## src/rtl/spec_free_list_pkg.sv

```systemverilog
// Shared sizing, types and pointer arithmetic for the speculative physical-register free list.
package spec_free_list_pkg;

    localparam int SIZE_PHYSICAL_TABLE = 96;
    localparam int SIZE_PHYSICAL_LOG   = 7;
    localparam int SIZE_RMT            = 32;
    localparam int SIZE_FREE_LIST      = SIZE_PHYSICAL_TABLE - SIZE_RMT;
    localparam int SIZE_FREE_LIST_LOG  = 6;
    localparam int COMMIT_WIDTH        = 4;
    localparam int DISPATCH_WIDTH      = 4;

    typedef logic [SIZE_PHYSICAL_LOG-1:0]  phyTag_t;
    typedef logic [SIZE_FREE_LIST_LOG-1:0] flPtr_t;
    typedef logic [SIZE_FREE_LIST_LOG:0]   flCnt_t;

    localparam flCnt_t FL_DEPTH     = flCnt_t'(SIZE_FREE_LIST);
    localparam flCnt_t FL_MIN_AVAIL = flCnt_t'(DISPATCH_WIDTH);

    // Sum-and-conditional-subtract so depths that are not a power of two still wrap correctly.
    function automatic flPtr_t ptrAdd(input flPtr_t base, input logic [2:0] offset);
        flCnt_t sum;
        sum = flCnt_t'(base) + flCnt_t'(offset);
        if (sum >= FL_DEPTH) begin
            sum = sum - FL_DEPTH;
        end else begin
            sum = sum;
        end
        return sum[SIZE_FREE_LIST_LOG-1:0];
    endfunction

endpackage

```

## src/rtl/spec_free_list_checker.sv

```systemverilog
// Run-time invariants for the free list: occupancy bound and pop compaction consistency.
module spec_free_list_checker
    import spec_free_list_pkg::*;
(
    input logic            clk,
    input logic            reset,
    input flCnt_t          countRaw,
    input logic [3:0]      reqVec,
    input logic [3:0][1:0] popOffsets,
    input logic [2:0]      reqCnt
);

    assert property (@(posedge clk) disable iff (!reset) countRaw <= FL_DEPTH);

    for (genvar k = 0; k < DISPATCH_WIDTH; k++) begin : gOffChk
        assert property (@(posedge clk) disable iff (!reset)
                         reqVec[k] |-> ({1'b0, popOffsets[k]} < reqCnt));
    end

endmodule

```

## src/rtl/spec_free_list_compact4.sv

```systemverilog
// Four-slot compactor: prefix count of lower valid bits per slot, plus total valid count.
module free_list_compact4 (
    input  logic [3:0]      validVec,
    output logic [3:0][1:0] offsets,
    output logic [2:0]      total
);

    // Each slot lands at the number of valid slots below it.
    always_comb begin
        offsets[0] = 2'd0;
        offsets[1] = {1'b0, validVec[0]};
        offsets[2] = {1'b0, validVec[0]} + {1'b0, validVec[1]};
        offsets[3] = offsets[2] + {1'b0, validVec[2]};
        total      = {1'b0, offsets[3]} + {2'b00, validVec[3]};
    end

endmodule

```

## src/rtl/spec_free_list.sv

```systemverilog
// Speculative physical-register free list: circular tag buffer, 4 pushes and 4 pops per cycle,
// single-cycle restore of the full free set on recovery.
module spec_free_list
    import spec_free_list_pkg::*;
(
    input  logic                          clk,
    input  logic                          reset,
    input  logic                          releasedValid0_i,
    input  logic                          releasedValid1_i,
    input  logic                          releasedValid2_i,
    input  logic                          releasedValid3_i,
    input  logic [SIZE_PHYSICAL_LOG-1:0]  releasedPhyMap0_i,
    input  logic [SIZE_PHYSICAL_LOG-1:0]  releasedPhyMap1_i,
    input  logic [SIZE_PHYSICAL_LOG-1:0]  releasedPhyMap2_i,
    input  logic [SIZE_PHYSICAL_LOG-1:0]  releasedPhyMap3_i,
    input  logic                          reqFreeReg0_i,
    input  logic                          reqFreeReg1_i,
    input  logic                          reqFreeReg2_i,
    input  logic                          reqFreeReg3_i,
    input  logic                          recoverFlag_i,
    output logic [SIZE_PHYSICAL_LOG-1:0]  freeReg0_o,
    output logic [SIZE_PHYSICAL_LOG-1:0]  freeReg1_o,
    output logic [SIZE_PHYSICAL_LOG-1:0]  freeReg2_o,
    output logic [SIZE_PHYSICAL_LOG-1:0]  freeReg3_o,
    output logic                          freeListEmpty_o,
    output logic [SIZE_FREE_LIST_LOG:0]   freeCount_o
);

    phyTag_t         buf_r [SIZE_FREE_LIST];
    flPtr_t          head_r;
    flPtr_t          tail_r;
    flCnt_t          count_r;
    logic            empty_r;

    flPtr_t          headNext_s;
    flPtr_t          tailNext_s;
    flCnt_t          countNext_s;
    flCnt_t          countRaw_s;
    logic            emptyNext_s;

    logic [3:0]      pushVec_s;
    logic [3:0]      reqVec_s;
    logic [3:0][1:0] pushOff_s;
    logic [3:0][1:0] popOff_s;
    logic [2:0]      pushCnt_s;
    logic [2:0]      reqCnt_s;
    logic [2:0]      popCnt_s;
    phyTag_t         relTag_s [COMMIT_WIDTH];
    flPtr_t          wrAddr_s [COMMIT_WIDTH];
    phyTag_t         rdTag_s  [DISPATCH_WIDTH];

    assign pushVec_s   = {releasedValid3_i, releasedValid2_i, releasedValid1_i, releasedValid0_i};
    assign reqVec_s    = {reqFreeReg3_i, reqFreeReg2_i, reqFreeReg1_i, reqFreeReg0_i};
    assign relTag_s[0] = releasedPhyMap0_i;
    assign relTag_s[1] = releasedPhyMap1_i;
    assign relTag_s[2] = releasedPhyMap2_i;
    assign relTag_s[3] = releasedPhyMap3_i;

    free_list_compact4 u_pushCompact (
        .validVec (pushVec_s),
        .offsets  (pushOff_s),
        .total    (pushCnt_s)
    );

    free_list_compact4 u_popCompact (
        .validVec (reqVec_s),
        .offsets  (popOff_s),
        .total    (reqCnt_s)
    );

    // Next pointers and occupancy; pops are dropped while stalled or recovering.
    always_comb begin
        if (empty_r || recoverFlag_i) begin
            popCnt_s = 3'd0;
        end else begin
            popCnt_s = reqCnt_s;
        end
        tailNext_s  = ptrAdd(tail_r, pushCnt_s);
        countRaw_s  = count_r + flCnt_t'(pushCnt_s) - flCnt_t'(popCnt_s);
        if (recoverFlag_i) begin
            headNext_s  = tailNext_s;
            countNext_s = FL_DEPTH;
        end else begin
            headNext_s  = ptrAdd(head_r, popCnt_s);
            countNext_s = countRaw_s;
        end
        emptyNext_s = (countNext_s < FL_MIN_AVAIL);
        for (int k = 0; k < COMMIT_WIDTH; k++) begin
            wrAddr_s[k] = ptrAdd(tail_r, {1'b0, pushOff_s[k]});
        end
    end

    // Pointer, occupancy and stall-flag registers.
    always_ff @(posedge clk or negedge reset) begin
        if (!reset) begin
            head_r  <= '0;
            tail_r  <= '0;
            count_r <= FL_DEPTH;
            empty_r <= 1'b0;
        end else begin
            head_r  <= headNext_s;
            tail_r  <= tailNext_s;
            count_r <= countNext_s;
            empty_r <= emptyNext_s;
        end
    end

    // Tag storage: reset holds every tag not in the architectural map.
    always_ff @(posedge clk or negedge reset) begin
        if (!reset) begin
            for (int i = 0; i < SIZE_FREE_LIST; i++) begin
                buf_r[i] <= phyTag_t'(SIZE_RMT + i);
            end
        end else begin
            for (int k = 0; k < COMMIT_WIDTH; k++) begin
                if (pushVec_s[k]) begin
                    buf_r[wrAddr_s[k]] <= relTag_s[k];
                end
            end
        end
    end

    // Candidate tags read straight from the registered head, each slot wrapping on its own.
    always_comb begin
        for (int k = 0; k < DISPATCH_WIDTH; k++) begin
            rdTag_s[k] = buf_r[ptrAdd(head_r, 3'(k))];
        end
    end

    assign freeReg0_o      = rdTag_s[0];
    assign freeReg1_o      = rdTag_s[1];
    assign freeReg2_o      = rdTag_s[2];
    assign freeReg3_o      = rdTag_s[3];
    assign freeListEmpty_o = empty_r;
    assign freeCount_o     = count_r;

    spec_free_list_checker u_checker (
        .clk        (clk),
        .reset      (reset),
        .countRaw   (countRaw_s),
        .reqVec     (reqVec_s),
        .popOffsets (popOff_s),
        .reqCnt     (reqCnt_s)
    );

endmodule

```

## config.mk

```make
export PLATFORM = asap7
export DESIGN_NAME = spec_free_list
export DESIGN_NICKNAME = d
export VERILOG_FILES = /design/src/rtl/spec_free_list_pkg.sv /design/src/rtl/spec_free_list_checker.sv /design/src/rtl/spec_free_list_compact4.sv /design/src/rtl/spec_free_list.sv
export SDC_FILE = /design/constraint.sdc
export NUM_CORES = 2
export LEC_CHECK = 0
export BUFFER_PORTS_ARGS = -buffer_cell BUFx2_ASAP7_75t_R
export CORE_MARGIN = 1
export CORE_UTILIZATION = 30
export CORNER = TC
export CTS_CLUSTER_SIZE = 25
export DETAILED_ROUTE_END_ITERATION = 16
export PLACE_DENSITY = 0.52
export SKIP_CTS_REPAIR_TIMING = 1
export SLEW_MARGIN = 40
export SYNTH_ARGS = -nofsm -noshare
export SYNTH_HDL_FRONTEND = slang
export SYNTH_SLANG_ARGS = --single-unit
```

## constraint.sdc

```tcl
# times in ps, capacitances in fF
create_clock -name clk -period 810 [get_ports clk]
set_clock_uncertainty 10 [all_clocks]
set_input_delay 40.5 -clock clk [delete_from_list [all_inputs] [get_ports clk]]
set_output_delay 40.5 -clock clk [all_outputs]
set_load 5 [all_outputs]
```

==> impl_results.md <==
* Vias per cell at 11.1
* Die Y at 52.3 um
* Synth area leader: DFFASRHQNx1
* Final Cycle Share at 93.5%
* Finished Cell Area at 807 um^2
* MaxCap Viol Count at 0
* M4 wire length at 8420 um
* FMAX at 1320 MHz
* Input/output buffers at 74
* Fillers at 12,000
* Clock sink count at 468
* ANT cells at 0
* R2r startpoint: tail_r[0]
* Final Setup Violations at 0
* Hold-critical path endpoint: tail_r[0]
* Synth Area per Inst at 0.120 um^2
* Largest net degree at the start of global routing at 100
* First-pass iteration count of the detailed router at 5
* DP Area at 781 um^2
* Outcome: complete, no violations
* Worst-path clk slew at 17 ps
* Vias in the first global route at 61,100
* CTS tree: built
* Cell Rows at 186
* CP Launch Type: flop
* Synth async-reset ratio at 100%
* Post-synth top cells: OA211x2, NAND2x1, AO221x1, BUFx2, AO21x1
* Share of layout cells above drive strength 1 at 33.1%
* Initial drt markers at 4,116
* PwrDens at 11,100 nW/um^2
* Worst-path fanout max at 34
* Via count at 79,200
* Clock Tree Buf Depth at 3
* Distinct cells, synth at 47
* Overflow after GRT at 0
* Detailed Route WL at 38,700 um
* Setup TNS at 0 ps
* Critical path endpoint category: output pin
* Die ar. at 2740 um^2
* Final Util at 32.0%
* Yosys warnings at 1
* Top post-synthesis cells by area: DFFASRHQNx1, AO221x1, OA211x2
* Core area at 2520 um^2
* Peak VDD IR at 4460 uV
* Initial Util at 30.1%
* First-pass GRT wire length at 49,400 um
* Worst-margin pin slew at 215 ps
* Count leader, synth: OA211x2
* DP HPWL at 26,800 um
* Routed length per placed instance at 5.45 um
* Category of the most critical setup path: flop to output pin
* I/O pins at 75
* Worst reg2reg path depth at 12
* P_leak at 650 nW
* Antenna-violating nets left at 0
* Hold Crit Class: input pin to flop
* Worst EP arrival at 707 ps
* Layout net count at 6,571
* Hold Vio Cnt, Final at 0
* Latest clock arrival within the worst-skew pair at 107 ps
* Main synth FF type: DFFASRHQNx1
* Slew Limit Fails at 0
* Hold Startpoint: releasedValid3_i
* Cell Area, Synth at 760 um^2
* R2R Path End: buf_r[8]
* Seq/Total Area, Yosys at 23.4%
* Chip Width at 52.3 um
* Total GRT Usage at 16.0%
* M3 wire len at 16,300 um
* Clock root buffer: BUFx16f
* Tmin final at 757 ps
* Share of the synthesized area in the top cell type at 23.4%
* Syn Inst Count at 6,338
* Post-synthesis register bit count at 468
* Rel. slew slack at 32.8%
* FF-to-FF setup slack at 88 ps
* CP Data Required Time at 760 ps
* WL M2 at 11,400 um
* RSZ-0062 raised after global routing: false
* DRC Markers at 0
* Hold path cells at 3
* CTS Buf Count at 30
* Routability Congestion at 0.705
* CTS H-tree depth at 1
* Area Overhead vs Synth at 6.24%
layout by cell type, fill, tap and decap left out, types with 13 or more instances in the layout:
cell,instances
BUFx10,13
OR3x1,280
AOI22x1,34
AO21x1,536
OAI21x1,82
BUFx4f,19
AND4x1,60
AO221x1,678
AOI21x1,38
BUFx2,97
XNOR2x2,39
INVx1,429
BUFx3,115
AO22x1,40
AND3x1,110
OA21x2,453
BUFx16f,13
AND2x2,360
TIEHIx1,468
OR4x1,42
AOI211x1,30
OR5x1,26
BUFx6f,68
AO32x1,143
OR2x2,42
NAND2x1,736
OA211x2,794
BUFx24,36
OA22x2,18
DFFASRHQNx1,468
BUFx12,18
NOR2x1,142
final cells by class:
cell class | count | area [um^2] | area share [%]
Timing Repair Buffer | 349 | 43.4 | 5.38
Tap cell | 560 | 16.3 | 2.02
Tie cell | 468 | 20.5 | 2.54
Clock inverter | 20 | 3.03 | 0.376
Clock buffer | 36 | 13.9 | 1.73
Inverter | 436 | 19.2 | 2.38
Sequential cell | 468 | 177 | 22.0
Multi-Input combinational cell | 4768 | 513 | 63.6
cell families (layout without fill, tap and decap cells):
family / after synthesis / after routing / synth area share, %
AOI/OAI and AO/OA: 2880 / 2880 / 44.7
xor gates and xnor gates: 45 / 45 / 0.950
adders and majority gates: 14 / 14 / 0.347
buffers and inverters: 1101 / 841 / 9.08
DFF: 468 / 468 / 23.4
other: 1 / 468 / 0.00576
and+or+nand+nor: 1829 / 1829 / 21.6
through the flow:
stage / std cells / power [mW] / hold slack (ps) / setup WS [ps]
final: 7105 / 8.92 / 2.58 / 52.5
after global routing: 7105 / 8.97 / 0.348 / 55.7
after CTS: 7050 / 8.57 / -67.9 / 19.3
after detailed placement: 6994 / 7.87 / 46.5 / 53.3
after global placement: 6932 / 7.78 / 46.7 / 4.57
after floorplan: 6805 / 6.38 / 3.83 / 208
registers in the layout, indices dropped and copies added (netlist names):
name and count:
freeListEmpty_o 1, tail_r 6, buf_r 448, head_r 6, freeCount_o 7
routing by layer:
| layer | up-vias | global-route usage, % | part of all wire, % |
|---|---|---|---|
| M1 | 24000 | - | - |
| M2 | 42900 | 33.9 | 29 |
| M3 | 10400 | 28.3 | 42 |
| M4 | 1582 | 10.9 | 22 |
| M5 | 176 | 5.53 | 5.8 |
| M6 | 23 | 0.586 | 0.71 |
| M7 | - | 0.322 | 0.25 |
how the worst max path moves through the flow:
| stage | start | to | slack (ps) |
|---|---|---|---|
| floorplan | releasedValid0_i | freeListEmpty_o | 208 |
| global placement | releasedValid1_i | buf_r[365] | 5 |
| detailed placement | releasedValid1_i | buf_r[8] | 53 |
| CTS | head_r[0] | freeReg1_o[2] | 19 |
| global route | head_r[1] | freeReg1_o[2] | 56 |
| finish | head_r[1] | freeReg1_o[2] | 53 |
critical path, cell delays in order (launching register included):
cell	delay, ps
DFFASRHQNx1	124
OR3x1	39
BUFx3	37
NAND2x1	62
BUFx6f	47
OA211x2	61
OR3x1	39
OA211x2	41
OR3x1	32
AO32x1	47
BUFx2	37
power by group:
part / internal [mW] / switching (mW) / total [mW] / leakage [nW]
Combinational: 2.80 / 3.77 / 6.57 / 544
Sequential: 1.16 / 0.485 / 1.64 / 81.3
Clock: 0.402 / 0.305 / 0.706 / 25.1
Total: 4.36 / 4.56 / 8.92 / 650
Power figures use the tool's default switching activity.
